[src/rtl/prbs_burst_ctrl_pkg.sv]
// Shared encodings and constants for the PRBS31 burst sequencer.
package prbs_burst_ctrl_pkg;

  localparam int unsigned SEED_W = 31;
  localparam int unsigned PRBS_TAP_A = 31;
  localparam int unsigned PRBS_TAP_B = 28;
  localparam logic [SEED_W-1:0] PRBS_SEED_DEFAULT = 31'h7FFF_FFFF;

  typedef enum logic [2:0] {
    ST_IDLE  = 3'd0,
    ST_LOAD  = 3'd1,
    ST_RUN   = 3'd2,
    ST_PAUSE = 3'd3,
    ST_DONE  = 3'd4
  } state_e;

  typedef enum logic [1:0] {
    OP_NOP   = 2'd0,
    OP_START = 2'd1,
    OP_PAUSE = 2'd2,
    OP_ABORT = 2'd3
  } cmd_op_e;

endpackage

[src/rtl/prbs_burst_ctrl_rate_div.sv]
// Step pacer: counts up to the divider value and ticks on terminal count.
module prbs_burst_ctrl_rate_div #(
  parameter int unsigned DIV_W = 8
) (
  input  logic             clk,
  input  logic             rst_n,
  input  logic             en_i,
  input  logic             clr_i,
  input  logic             run_i,
  input  logic [DIV_W-1:0] div_i,
  output logic             tick_c_o
);

  logic [DIV_W-1:0] cnt_q, cnt_d;

  assign tick_c_o = en_i && run_i && (cnt_q == div_i);

  always_comb begin
    cnt_d = cnt_q;
    if (en_i) begin
      if (clr_i)         cnt_d = '0;
      else if (tick_c_o) cnt_d = '0;
      else if (run_i)    cnt_d = cnt_q + DIV_W'(1);
    end
  end

  always_ff @(posedge clk or negedge rst_n) begin
    if (!rst_n) cnt_q <= '0;
    else        cnt_q <= cnt_d;
  end

endmodule

[src/rtl/prbs_burst_ctrl.sv]
// PRBS31 burst sequencer: command handshake, seed load, paced LFSR stepping
// and burst-length accounting.
module prbs_burst_ctrl
  import prbs_burst_ctrl_pkg::*;
#(
  parameter int unsigned        LEN_W        = 16,
  parameter int unsigned        DIV_W        = 8,
  parameter logic [SEED_W-1:0]  SEED_DEFAULT = PRBS_SEED_DEFAULT
) (
  input  logic              clk,
  input  logic              rst_n,
  input  logic              ena_i,
  input  logic              cmd_valid_i,
  output logic              cmd_ready_o,
  input  logic [1:0]        cmd_op_i,
  input  logic [SEED_W-1:0] seed_i,
  input  logic [LEN_W-1:0]  burst_len_i,
  input  logic [DIV_W-1:0]  rate_div_i,
  output logic              lfsr_load_o,
  output logic [SEED_W-1:0] lfsr_seed_o,
  output logic              lfsr_step_o,
  output logic              busy_o,
  output logic              done_o,
  output logic [LEN_W-1:0]  bit_count_o,
  output logic [2:0]        state_o
);

  state_e            state_q, state_d;
  logic [SEED_W-1:0] seed_q, seed_d;
  logic [LEN_W-1:0]  len_q, len_d;
  logic [DIV_W-1:0]  div_q, div_d;
  logic [LEN_W-1:0]  bit_count_q, bit_count_d;
  logic              busy_q, busy_d;
  logic              done_q, done_d;

  logic    step_c;
  logic    fire_c;
  logic    last_step_c;
  cmd_op_e op_c;

  assign cmd_ready_o = ena_i && (state_q != ST_LOAD);
  assign fire_c      = cmd_valid_i && cmd_ready_o;
  assign op_c        = cmd_op_e'(cmd_op_i);
  assign last_step_c = step_c && (len_q != '0) && ((bit_count_q + LEN_W'(1)) == len_q);

  prbs_burst_ctrl_rate_div #(.DIV_W(DIV_W)) u_rate_div (
    .clk      (clk),
    .rst_n    (rst_n),
    .en_i     (ena_i),
    .clr_i    (state_q == ST_LOAD),
    .run_i    (state_q == ST_RUN),
    .div_i    (div_q),
    .tick_c_o (step_c)
  );

  // Next-state, capture and counter logic; everything holds while ena is low.
  always_comb begin
    state_d     = state_q;
    seed_d      = seed_q;
    len_d       = len_q;
    div_d       = div_q;
    bit_count_d = bit_count_q;
    busy_d      = busy_q;
    done_d      = done_q;
    if (ena_i) begin
      done_d = 1'b0;
      if (state_q == ST_LOAD) bit_count_d = '0;
      else if (step_c)        bit_count_d = bit_count_q + LEN_W'(1);

      unique case (state_q)
        ST_IDLE: if (fire_c && op_c == OP_START) state_d = ST_LOAD;
        ST_LOAD: state_d = ST_RUN;
        ST_RUN: begin
          // Abort and restart override completion; completion overrides pause.
          if (fire_c && op_c == OP_ABORT)      state_d = ST_IDLE;
          else if (fire_c && op_c == OP_START) state_d = ST_LOAD;
          else if (last_step_c) begin
            state_d = ST_DONE;
            done_d  = 1'b1;
          end
          else if (fire_c && op_c == OP_PAUSE) state_d = ST_PAUSE;
        end
        ST_PAUSE: begin
          if (fire_c && op_c == OP_ABORT)      state_d = ST_IDLE;
          else if (fire_c && op_c == OP_START) state_d = ST_LOAD;
          else if (fire_c && op_c == OP_PAUSE) state_d = ST_RUN;
        end
        ST_DONE: begin
          if (fire_c && op_c == OP_ABORT)      state_d = ST_IDLE;
          else if (fire_c && op_c == OP_START) state_d = ST_LOAD;
        end
        default: state_d = ST_IDLE;
      endcase

      if (fire_c && op_c == OP_START) begin
        seed_d = (seed_i == '0) ? SEED_DEFAULT : seed_i;
        len_d  = burst_len_i;
        div_d  = rate_div_i;
      end
      busy_d = (state_d == ST_LOAD) || (state_d == ST_RUN) || (state_d == ST_PAUSE);
    end
  end

  always_ff @(posedge clk or negedge rst_n) begin
    if (!rst_n) begin
      state_q     <= ST_IDLE;
      seed_q      <= SEED_DEFAULT;
      len_q       <= '0;
      div_q       <= '0;
      bit_count_q <= '0;
      busy_q      <= 1'b0;
      done_q      <= 1'b0;
    end else begin
      state_q     <= state_d;
      seed_q      <= seed_d;
      len_q       <= len_d;
      div_q       <= div_d;
      bit_count_q <= bit_count_d;
      busy_q      <= busy_d;
      done_q      <= done_d;
    end
  end

  assign lfsr_load_o = ena_i && (state_q == ST_LOAD);
  assign lfsr_step_o = step_c;
  assign lfsr_seed_o = seed_q;
  assign busy_o      = busy_q;
  assign done_o      = done_q;
  assign bit_count_o = bit_count_q;
  assign state_o     = state_q;

endmodule

[config.mk]
export PLATFORM = asap7
export DESIGN_NAME = prbs_burst_ctrl
export DESIGN_NICKNAME = d
export VERILOG_FILES = /design/src/rtl/prbs_burst_ctrl_pkg.sv /design/src/rtl/prbs_burst_ctrl_rate_div.sv /design/src/rtl/prbs_burst_ctrl.sv
export SDC_FILE = /design/constraint.sdc
export NUM_CORES = 1
export LEC_CHECK = 0
export BUFFER_PORTS_ARGS = -buffer_cell BUFx3_ASAP7_75t_R
export CELL_PAD_IN_SITES_DETAIL_PLACEMENT = 1
export CELL_PAD_IN_SITES_GLOBAL_PLACEMENT = 2
export CORE_ASPECT_RATIO = 2
export CORE_MARGIN = 2.5
export CORE_UTILIZATION = 39
export CORNER = TC
export CTS_CLUSTER_SIZE = 16
export DETAILED_ROUTE_END_ITERATION = 8
export PLACE_DENSITY_LB_ADDON = 0.1
export SYNTH_ARGS = -nofsm -noshare
export SYNTH_HDL_FRONTEND = slang
export SYNTH_SLANG_ARGS = --single-unit
export TNS_END_PERCENT = 5
[constraint.sdc]
# times in ps, capacitances in fF
create_clock -name clk -period 775 [get_ports clk]
set_input_delay 155 -clock clk [delete_from_list [all_inputs] [get_ports clk]]
set_output_delay 155 -clock clk [all_outputs]
set_load 0.5 [all_outputs]
==> results of run 1 <==
Yosys cell counts:
library cell / instances / area, um2
OR2x6: 1 / 0.175
AO21x1: 48 / 4.20
INVx1: 69 / 3.02
OR2x2: 11 / 0.962
OAI22x1: 2 / 0.292
OA21x2: 44 / 4.49
AND3x1: 18 / 1.57
OR4x1: 11 / 1.12
DFFASRHQNx1: 84 / 31.8
OAI21x1: 10 / 1.17
OA211x2: 1 / 0.117
AND4x1: 8 / 0.816
OR3x2: 1 / 0.102
AOI21x1: 1 / 0.117
AND2x2: 9 / 0.787
XOR2x2: 10 / 1.60
NAND3x1: 1 / 0.160
AOI211x1: 1 / 0.175
AO32x1: 4 / 0.467
OR3x1: 43 / 3.76
NOR2x1: 29 / 2.54
AO221x1: 3 / 0.437
TIEHIx1: 1 / 0.0437
OR5x1: 7 / 0.816
BUFx2: 22 / 1.60
XNOR2x2: 20 / 3.21
AO22x1: 3 / 0.394
NAND2x1: 7 / 0.612
MAJx2: 2 / 0.262
XNOR2x1: 2 / 0.350
BUFx3: 1 / 0.0875
stage by stage:
stage / cell area (um2) / instances / hold slack, ps
2_1_floorplan: 70.9 / 557 / 55.5
3_3_place_gp: 83.6 / 788 / 63.4
3_5_place_dp: 83.6 / 788 / 65.2
4_1_cts: 85.3 / 804 / 65.4
5_1_grt: 85.3 / 804 / 65.7
6_report: 85.3 / 804 / 65.1
worst paths after layout:
kind,startpoint,end,slack [ps]
min in group asynchronous,rst_n,len_q[11]$_DFFE_PN0P_,89
max in group asynchronous,rst_n,lfsr_seed_o[17]$_DFFE_PN1P_,530
setup / recovery,ena_i,done_o$_DFFE_PN0P_,258
hold reg to reg,done_o$_DFFE_PN0P_,done_o$_DFFE_PN0P_,65
hold / removal,done_o$_DFFE_PN0P_,done_o$_DFFE_PN0P_,65
setup reg to reg,state_o[1]$_DFFE_PN0P_,done_o$_DFFE_PN0P_,260
cell families (layout without fill, tap and decap cells):
group | after synthesis | in the layout
simple gates | 146 | 146
compound gates | 117 | 117
buf+inv | 92 | 203
flops | 84 | 84
xor+xnor | 32 | 32
fa+ha+maj | 2 | 2
other cells | 1 | 84
power by group through the flow:
stage / Sequential, W / Combinational [W] / Clock [W]
floorplan: 0.000195 / 0.000142 / 0
global placement: 0.000205 / 0.000198 / 0
detailed placement: 0.000205 / 0.000200 / 0
CTS: 0.000202 / 0.000201 / 0.0000817
global route: 0.000205 / 0.000209 / 0.0000854
finish: 0.000201 / 0.000198 / 0.0000802
per-layer routing:
layer / vias up / part of all wire / GRT usage
M1: 1885 / - / -
M2: 2831 / 0.32 / 0.114
M3: 264 / 0.53 / 0.149
M4: 64 / 0.11 / 0.0377
M5: 0 / 0.052 / 0.0283
M6: 0 / 0 / 0
M7: - / 0 / 0
worst reg2reg max path: cells and delay by family (launching register included):
family | cells | stage delay [ps]
AND/OR/NAND/NOR | 4 | 265
buffers and inverters | 2 | 128
AO/OA/AOI/OAI | 1 | 26
flip-flops | 1 | 79
sequential cells by signal (all words and copies together), names as in the netlist:
name / flops
done_o: 1
state_o: 3
div_q: 8
lfsr_seed_o: 31
u_rate_div.cnt_q: 8
len_q: 16
bit_count_o: 16
busy_o: 1
area by class of cell:
type | instances | share of cell area
Multi-Input combinational cell | 297 | 0.360
Sequential cell | 84 | 0.373
Tie cell | 84 | 0.0431
Inverter | 69 | 0.0354
Clock inverter | 5 | 0.00496
Tap cell | 136 | 0.0465
Clock buffer | 11 | 0.0149
Timing Repair Buffer | 118 | 0.122
==> results.md, run 1 <==
* Outcome: finished clean
* WL M2 at 602 um
* Worst Path Max Fanout at 24
* Max-slew headroom at 0.363
* Switching power at 0.000162 W
* Drt wl/cell at 2.37 um
* Final WL at 1900 um
* Multi-input logic area at 30.7 um2
* Commonest non-fill, non-tap cell in the layout: BUFx3
* RSZ-0062 raised after global routing: no
* IO Count at 116
* Post-CTS Hold Buffers at 0
* Rows at 68
* Fillers at 1199
* DRC at 0
* Layout overhead on the synthesized area at 26.7%
* Antenna-violating nets left at 0
* Reg2Reg Depth at 7
* # H-tree levels at 3
* Max_cap viols at 0
* Post CTS Setup Buffer Count at 0
* Cts repair resizes at 0
* Final RePlAce weighted congestion at 0.550
* Die height at 23.6 um
* ANT cells at 0
* Clock share of power at 0.167
* XOR/XNOR Fraction of Synth Area at 0.0767
* Vias per cell at 6.27
* Most frequent cell on the critical path: OR5x1
* Congestion Overflow GR at 0
* Die area at 337 um2
* Most frequent cells in the layout: 117 x BUFx3, 84 x DFFASRHQNx1, 84 x TIEHIx1
* Sequential fraction of the synthesis area at 0.473
* Starting DRT DRC Count at 119
* Clk_skew at 4.08 ps
* CP Data Required Time at 820 ps
* Stages on worst setup path at 7
* Yosys cell types at 31
* CTS tree: done
* Max VDD drop at 0.00132 V
* Max-slew violations at 0
* FF/Latch Area at 31.8 um2
* HPWL after DPL at 1520 um
* DR pass1 iterations at 3
* Initial core utilization at 0.397
* Leak Pwr at 59.9 nW
* Buffers on Ports at 115
* Tcrit/Tclk final at 0.667
* Total power draw at 0.000479 W
* Place WS at 189 ps
* Core Box Area at 170 um2
* WS Path Type: in -> reg
* Worst Max-Slew Pin Slew at 204 ps
* Sw frac at 0.337
* Setup TNS at 0 ps
* Sink Count at 84
* Largest family of logic cells by synthesized area: simple AND/OR/NAND/NOR gates
* CTS buffer count at 9
* Avg Cell Area, Syn at 0.142 um2
* Delay-heaviest family, CP: simple AND/OR/NAND/NOR gates
* Worst path slowest cell: AND3x1
* NumNets Final at 724
* CP cell instances: BUFx3 > AND4x1 > AND3x1 > INVx1 > OR5x1 > OR5x1 > OAI22x1
* Synth Warn # at 1
* Slack of the critical path at 258 ps
* Simple-Gate Fraction of Synth Area at 0.200
* Adder-cell share of the synthesized area at 0.00390
* Fmax at 1930 MHz
* M3 WL at 1000 um
* First-pass GRT wire length at 2870 um
* Seq cells post-synth at 84
* Share of cells above drive strength 1 at 0.349
* Die Wd at 14.3 um
* Tmin final at 517 ps
* Compound-cell area share of the yosys netlist at 0.176
* Synthesized area at 67.3 um2
* Clock Latency Late Sink at 66 ps
* Hold-critical path depth at 1
* Crit path launch type: input port
* Reg clk slew, reported paths at 26 ps
* Largest net degree at the start of global routing at 63
* Arrival time worst endpoint at 562 ps
* Pwr dens at 5620 nW/um2
* Core Util, Final at 0.503
* Worst stage delay on the critical path at 94 ps
* DR WL M4 at 200 um
* Share of power burned in registers at 0.420
* Worst hold path type: reg -> reg
* Vias in the first global route at 5110
* Maximum clock insertion buffer count at 2
* Worst setup EP type: flop
* DR vias at 5044
* CP Buf/Inv Count at 2
* Setup-failing EPs final at 0
* Cell Int Power at 0.000318 W
* Root buf cell: BUFx4
* Power share of the combinational group at 0.412
* Hold Fails Final Rpt at 0
* Syn Inst Count at 474
* All-layer global routing usage at 0.0679
No activity file was read; power rests on OpenSTA's default activity.
==> run 2: changes to the inputs <==
- CORE_UTILIZATION: 39 -> 36
- clock period: 775 -> 535 ps (I/O delays scaled with it)
==> run 2 against run 1 <==
Against the previous run:
- first-iteration DRC count fell by 18%
- register-to-register slack got worse by 180 ps
- worst setup slack worse by 180 ps
- critical path depth is the same
- clock skew increased by 1.8 ps
==> results.md, run 2 (same netlist as run 1, synthesis figures left out) <==
* DRC at 0 (unchanged)
* Crit path launch type: flop (was input port)
* Starting DRT DRC Count at 97 (was 119)
* Cell Int Power at 0.000464 W (was 0.000318 W)
* Outcome: finished clean (unchanged)
* All-layer global routing usage at 0.0649 (was 0.0679)
* Antenna-violating nets left at 0 (unchanged)
* Drt wl/cell at 2.36 um (was 2.37 um)
* Fillers at 1227 (was 1199)
* Share of cells above drive strength 1 at 0.353 (was 0.349)
* Crit path capture: state_o[1]$_DFFE_PN0P_ (was done_o$_DFFE_PN0P_)
* Vias per cell at 6.17 (was 6.27)
* Setup-failing EPs final at 0 (unchanged)
* Power share of the combinational group at 0.412 (about the same)
* Worst r2r dst: state_o[1]$_DFFE_PN0P_ (was done_o$_DFFE_PN0P_)
* Sink Count at 84 (unchanged)
* Max VDD drop at 0.00229 V (was 0.00132 V)
* Buffers on Ports at 115 (unchanged)
* Maximum clock insertion buffer count at 2 (unchanged)
* HPWL after DPL at 1540 um (was 1520 um)
* Max reg flops at 31 (unchanged)
* CP Launch Point: bit_count_o[1]$_DFFE_PN0P_ (was ena_i)
* Core Util, Final at 0.472 (was 0.503)
* Root buf cell: BUFx4 (unchanged)
* Die Wd at 14.7 um (was 14.3 um)
* FF/Latch Area at 31.8 um2 (unchanged)
* Final RePlAce weighted congestion at 0.563 (was 0.550)
* CTS buffer count at 9 (unchanged)
* DR vias at 5014 (was 5044)
* Worst hold path type: in -> reg (was reg -> reg)
* Tcrit/Tclk final at 0.847
* Post CTS Setup Buffer Count at 0 (unchanged)
* Hold Fails Final Rpt at 0 (unchanged)
* First-pass GRT wire length at 2880 um (was 2870 um)
* Core Box Area at 182 um2 (was 170 um2)
* Sw frac at 0.331 (was 0.337)
* # H-tree levels at 3 (unchanged)
* Max_cap viols at 0 (unchanged)
* Pwr dens at 8080 nW/um2 (was 5620 nW/um2)
* Congestion Overflow GR at 0 (unchanged)
* Die area at 357 um2 (was 337 um2)
* CTS tree: done (unchanged)
* DR pass1 iterations at 4 (was 3)
* Largest net degree at the start of global routing at 56 (was 63)
* Die height at 24.3 um (was 23.6 um)
* Worst Max-Slew Pin Slew at 237 ps (was 204 ps)
* DP Area at 84.1 um2 (was 83.6 um2)
* Share of power burned in registers at 0.421 (was 0.420)
* ANT cells at 0 (unchanged)
* Post-CTS Hold Buffers at 0 (unchanged)
* Final WL at 1920 um (was 1900 um)
* Cts repair resizes at 0 (unchanged)
* Reg2Reg Depth at 7 (unchanged)
* Clk_skew at 5.84 ps (was 4.08 ps)
* CP Data Required Time at 595 ps (was 820 ps)
* Post-route cell area at 85.7 um2 (was 85.3 um2)
* Setup TNS at 0 ps (unchanged)
* Fmax at 2210 MHz
* DR WL M4 at 247 um (was 200 um)
* IO Count at 116 (unchanged)
* Vias in the first global route at 4932 (was 5110)
* Commonest non-fill, non-tap cell in the layout: BUFx3 (unchanged)
* Worst Path Max Fanout at 7 (was 24)
* Worst setup EP type: flop (unchanged)
* M3 WL at 989 um (was 1000 um)
* Max-slew headroom at 0.260 (was 0.363)
* NumNets Final at 728 (was 724)
* Layout overhead on the synthesized area at 27.4% (was 26.7%)
* Clock share of power at 0.167 (about the same)
* Clock Latency Late Sink at 67 ps (was 66 ps)
* Leak Pwr at 60.7 nW (was 59.9 nW)
* Initial core utilization at 0.370 (was 0.397)
* Switching power at 0.000229 W (was 0.000162 W)
* WL M2 at 600 um (was 602 um)
* FF-to-FF Start: bit_count_o[1]$_DFFE_PN0P_ (was state_o[1]$_DFFE_PN0P_)
* RSZ-0062 raised after global routing: no (unchanged)
* Max-slew violations at 0 (unchanged)
* Arrival time worst endpoint at 512 ps (was 562 ps)
* Setup slack, reg-to-reg at 82 ps (was 260 ps)
* Rows at 70 (was 68)
* Multi-input logic area at 30.7 um2 (unchanged)
* Reg clk slew, reported paths at 28 ps (was 26 ps)
* Tmin final at 453 ps
* Most frequent cells in the layout: 121 x BUFx3, 84 x DFFASRHQNx1, 84 x TIEHIx1 (was 117 x BUFx3, 84 x DFFASRHQNx1, 84 x TIEHIx1)
* WS Path Type: reg -> reg (was in -> reg)
## run 2: cell types whose count changed in the layout (fill, tap and decap cells not counted)
cell    previous run  this run
INVx4              2         1
BUFx10             0         1
BUFx8              2         1
INVx5              1         0
BUFx3            117       121
BUFx2              0         2
## run 2: metrics by stage
| stage | std cells | setup WS [ps] | hold slack, ps | total power (W) |
|---|---|---|---|---|
| after CTS | 812 | 86.4 | 53.7 | 0.000700 |
| after floorplan | 557 | 123 | 55.5 | 0.000488 |
| after global routing | 812 | 75.1 | 51.7 | 0.000722 |
| after detailed placement | 796 | 88.5 | 61.2 | 0.000586 |
| final | 812 | 82.1 | 55.0 | 0.000693 |
| after global placement | 796 | 95.8 | 60.9 | 0.000583 |
## run 2: area by class of cell
cell class	instances	area share
Tie cell	84	0.0429
Inverter	69	0.0352
Multi-Input combinational cell	297	0.358
Sequential cell	84	0.371
Clock inverter	3	0.00272
Clock buffer	13	0.0168
Tap cell	140	0.0476
Timing Repair Buffer	122	0.125
## run 2: how the worst min path moves through the flow
stage                        from               endpoint  slack (ps)  cells past startpoint
4_1_cts           burst_len_i[11]  len_q[11]$_DFFE_PN0P_          54                      2
3_3_place_gp   done_o$_DFFE_PN0P_     done_o$_DFFE_PN0P_          61                      1
3_5_place_dp   done_o$_DFFE_PN0P_     done_o$_DFFE_PN0P_          61                      1
5_1_grt           burst_len_i[11]  len_q[11]$_DFFE_PN0P_          52                      2
6_report          burst_len_i[11]  len_q[11]$_DFFE_PN0P_          55                      2
2_1_floorplan  done_o$_DFFE_PN0P_     done_o$_DFFE_PN0P_          55                      1
## run 2: power by group through the flow
stage	sequential [W]	combinational (W)	clock (W)
floorplan	0.000282	0.000206	0
global placement	0.000296	0.000288	0
detailed placement	0.000297	0.000289	0
CTS	0.000292	0.000290	0.000118
global route	0.000296	0.000303	0.000123
finish	0.000292	0.000286	0.000116
## run 2: routing by layer
layer  GRT usage  share of wire  up-vias
M2         0.112           0.31     2820
M6             0              0        0
M7             0              0        -
M5        0.0207          0.042        0
M4        0.0441           0.13       54
M3         0.139           0.52      248
M1             -              -     1892
## run 2: worst max-delay path, cell delays in order (launching register included)
cell and delay (ps):
DFFASRHQNx1 83, OR5x1 77, OR4x1 62, NOR2x1 26, XNOR2x2 40, OR5x1 49, OR5x1 68, AO221x1 39
==> run 3: changes to the inputs <==
- clock period: 535 -> 435 ps (I/O delays scaled with it)
==> run 3 against run 2 <==
Against the previous run:
- register-to-register slack got worse by 71 ps
- design area up 1.2%
- clock power increased by 30%
- final cell count grew 0.99%
- clock skew decreased by 1.3 ps
- first-iteration DRC count down 14%
- combinational power grew 28%
- non-clock buffer count grew 10
- die area unchanged
- fmax rose by 6.7%
- largest power group is now combinational logic
- highest routed layer unchanged
==> results.md, run 3 (same netlist as run 1, synthesis figures left out) <==
* Hold Fails Final Rpt at 0 (unchanged)
* Rows at 70 (unchanged)
* ANT cells at 0 (unchanged)
* Largest net degree at the start of global routing at 63 (was 56)
* Multi-input logic area at 30.7 um2 (unchanged)
* Setup slack, reg-to-reg at 11 ps (was 82 ps)
* First-pass GRT wire length at 2920 um (was 2880 um)
* WL M2 at 577 um (was 600 um)
* Die height at 24.3 um (unchanged)
* CTS buffer count at 9 (unchanged)
* Max-slew headroom at 0.170 (was 0.260)
* CTS tree: done (unchanged)
* Final WL at 1940 um (was 1920 um)
* Share of cells above drive strength 1 at 0.360 (was 0.353)
* Commonest non-fill, non-tap cell in the layout: BUFx3 (unchanged)
* Starting DRT DRC Count at 83 (was 97)
* Post CTS Setup Buffer Count at 0 (unchanged)
* Final RePlAce weighted congestion at 0.551 (was 0.563)
* DR vias at 5025 (was 5014)
* Root buf cell: BUFx4 (unchanged)
* Congestion Overflow GR at 0 (unchanged)
* Antenna-violating nets left at 0 (unchanged)
* Most frequent cells in the layout: 130 x BUFx3, 84 x DFFASRHQNx1, 84 x TIEHIx1 (was 121 x BUFx3, 84 x DFFASRHQNx1, 84 x TIEHIx1)
* Initial core utilization at 0.370 (unchanged)
* DR pass1 iterations at 3 (was 4)
* Hold-critical path depth at 2 (unchanged)
* Clock Latency Late Sink at 66 ps (was 67 ps)
* Cts repair resizes at 0 (unchanged)
* Reg clk slew, reported paths at 25 ps (was 28 ps)
* Reg2Reg Depth at 7 (unchanged)
* Max_cap viols at 0 (unchanged)
* Leak Pwr at 62.9 nW (was 60.7 nW)
* M3 WL at 987 um (was 989 um)
* Fillers at 1261 (was 1227)
* Vias in the first global route at 5152 (was 4932)
* Core Box Area at 182 um2 (unchanged)
* DRC at 0 (unchanged)
* Worst Max-Slew Pin Slew at 265 ps (was 237 ps)
* All-layer global routing usage at 0.0663 (was 0.0649)
* Die area at 357 um2 (unchanged)
* Worst hold path type: in -> reg (unchanged)
* WS Path Type: reg -> reg (unchanged)
* NumNets Final at 738 (was 728)
* Outcome: finished clean (unchanged)
* RSZ-0062 raised after global routing: no (unchanged)
* Worst setup EP type: flop (unchanged)
* Worst Hold Path EP: len_q[3]$_DFFE_PN0P_ (was len_q[11]$_DFFE_PN0P_)
* DR WL M4 at 259 um (was 247 um)
* # H-tree levels at 3 (unchanged)
* Clk_skew at 4.57 ps (was 5.84 ps)
* Max reg flops at 31 (unchanged)
* Pwr dens at 10000 nW/um2 (was 8080 nW/um2)
* Vias per cell at 6.13 (was 6.17)
* Arrival time worst endpoint at 484 ps (was 512 ps)
* Hold path startpoint: burst_len_i[3] (was burst_len_i[11])
* Fmax at 2360 MHz (was 2210 MHz)
* Sink Count at 84 (unchanged)
* Setup-failing EPs final at 0 (unchanged)
* Max VDD drop at 0.00282 V (was 0.00229 V)
* FF-to-FF Start: bit_count_o[3]$_DFFE_PN0P_ (was bit_count_o[1]$_DFFE_PN0P_)
* Worst Path Max Fanout at 7 (unchanged)
* Drt wl/cell at 2.36 um (about the same)
* Post-route cell area at 86.8 um2 (was 85.7 um2)
* Tcrit/Tclk final at 0.975 (was 0.847)
* Crit path launch type: flop (unchanged)
* IO Count at 116 (unchanged)
* Maximum clock insertion buffer count at 2 (unchanged)
* HPWL after DPL at 1570 um (was 1540 um)
* FF/Latch Area at 31.8 um2 (unchanged)
* Tmin final at 424 ps (was 453 ps)
* CP Data Required Time at 495 ps (was 595 ps)
* DP Area at 85.0 um2 (was 84.1 um2)
* Layout overhead on the synthesized area at 28.9% (was 27.4%)
* Die Wd at 14.7 um (unchanged)
* Buffers on Ports at 115 (unchanged)
* Max-slew violations at 0 (unchanged)
* Worst r2r dst: state_o[1]$_DFFE_PN0P_ (unchanged)
* Post-CTS Hold Buffers at 0 (unchanged)
* Setup TNS at 0 ps (unchanged)
[run 3: changes by cell type in the layout (fill, tap and decap cells not counted), sizes merged]
cell  before  now
BUF      135  146
INV       72   69
[run 3: worst max-delay path, cell delays in order (launching register included)]
cell and delay [ps]:
DFFASRHQNx1 65, OR5x1 72, OR4x1 60, NOR2x1 25, XNOR2x2 39, OR5x1 45, OR5x1 69, AO221x1 40
[run 3: worst max path at each step]
stage,from,to,slack (ps)
after floorplan,bit_count_o[1]$_DFFE_PN0P_,done_o$_DFFE_PN0P_,23
after global placement,bit_count_o[2]$_DFFE_PN0P_,done_o$_DFFE_PN0P_,21
final,bit_count_o[3]$_DFFE_PN0P_,state_o[1]$_DFFE_PN0P_,11
after global routing,bit_count_o[3]$_DFFE_PN0P_,state_o[1]$_DFFE_PN0P_,2
after detailed placement,bit_count_o[3]$_DFFE_PN0P_,done_o$_DFFE_PN0P_,17
after CTS,bit_count_o[3]$_DFFE_PN0P_,state_o[1]$_DFFE_PN0P_,14
[run 3: layer usage]
metal	share of wire	global-route usage	vias up
M1	-	-	1911
M2	0.30	0.104	2810
M3	0.51	0.143	240
M4	0.13	0.0481	64
M5	0.058	0.0286	0
M6	0	0	0
M7	0	0	-
[run 3: layout make-up]
type | instances | area share
multi-input combinational | 297 | 0.354
sequential | 84 | 0.367
tap | 140 | 0.0471
timing repair buffer | 132 | 0.134
inverter | 69 | 0.0348
clock buffer | 14 | 0.0205
tie | 84 | 0.0423
[run 3: through the flow]
stage	total power [W]	setup slack [ps]	instances	hold WS, ps	utilization
global placement	0.000725	21.1	806	59.4	0.468
finish	0.000869	10.7	820	36.5	0.478
floorplan	0.000600	23.0	557	55.5	-
CTS	0.000879	13.9	820	34.5	0.478
global route	0.000908	1.61	820	30.8	0.478
detailed placement	0.000730	16.7	806	58.2	0.468
[run 3: where the power goes]
part / internal [W] / switching [W] / total [W]
clock: 0.0000759 / 0.0000755 / 0.000151
combinational: 0.000224 / 0.000143 / 0.000367
sequential: 0.000291 / 0.0000595 / 0.000350
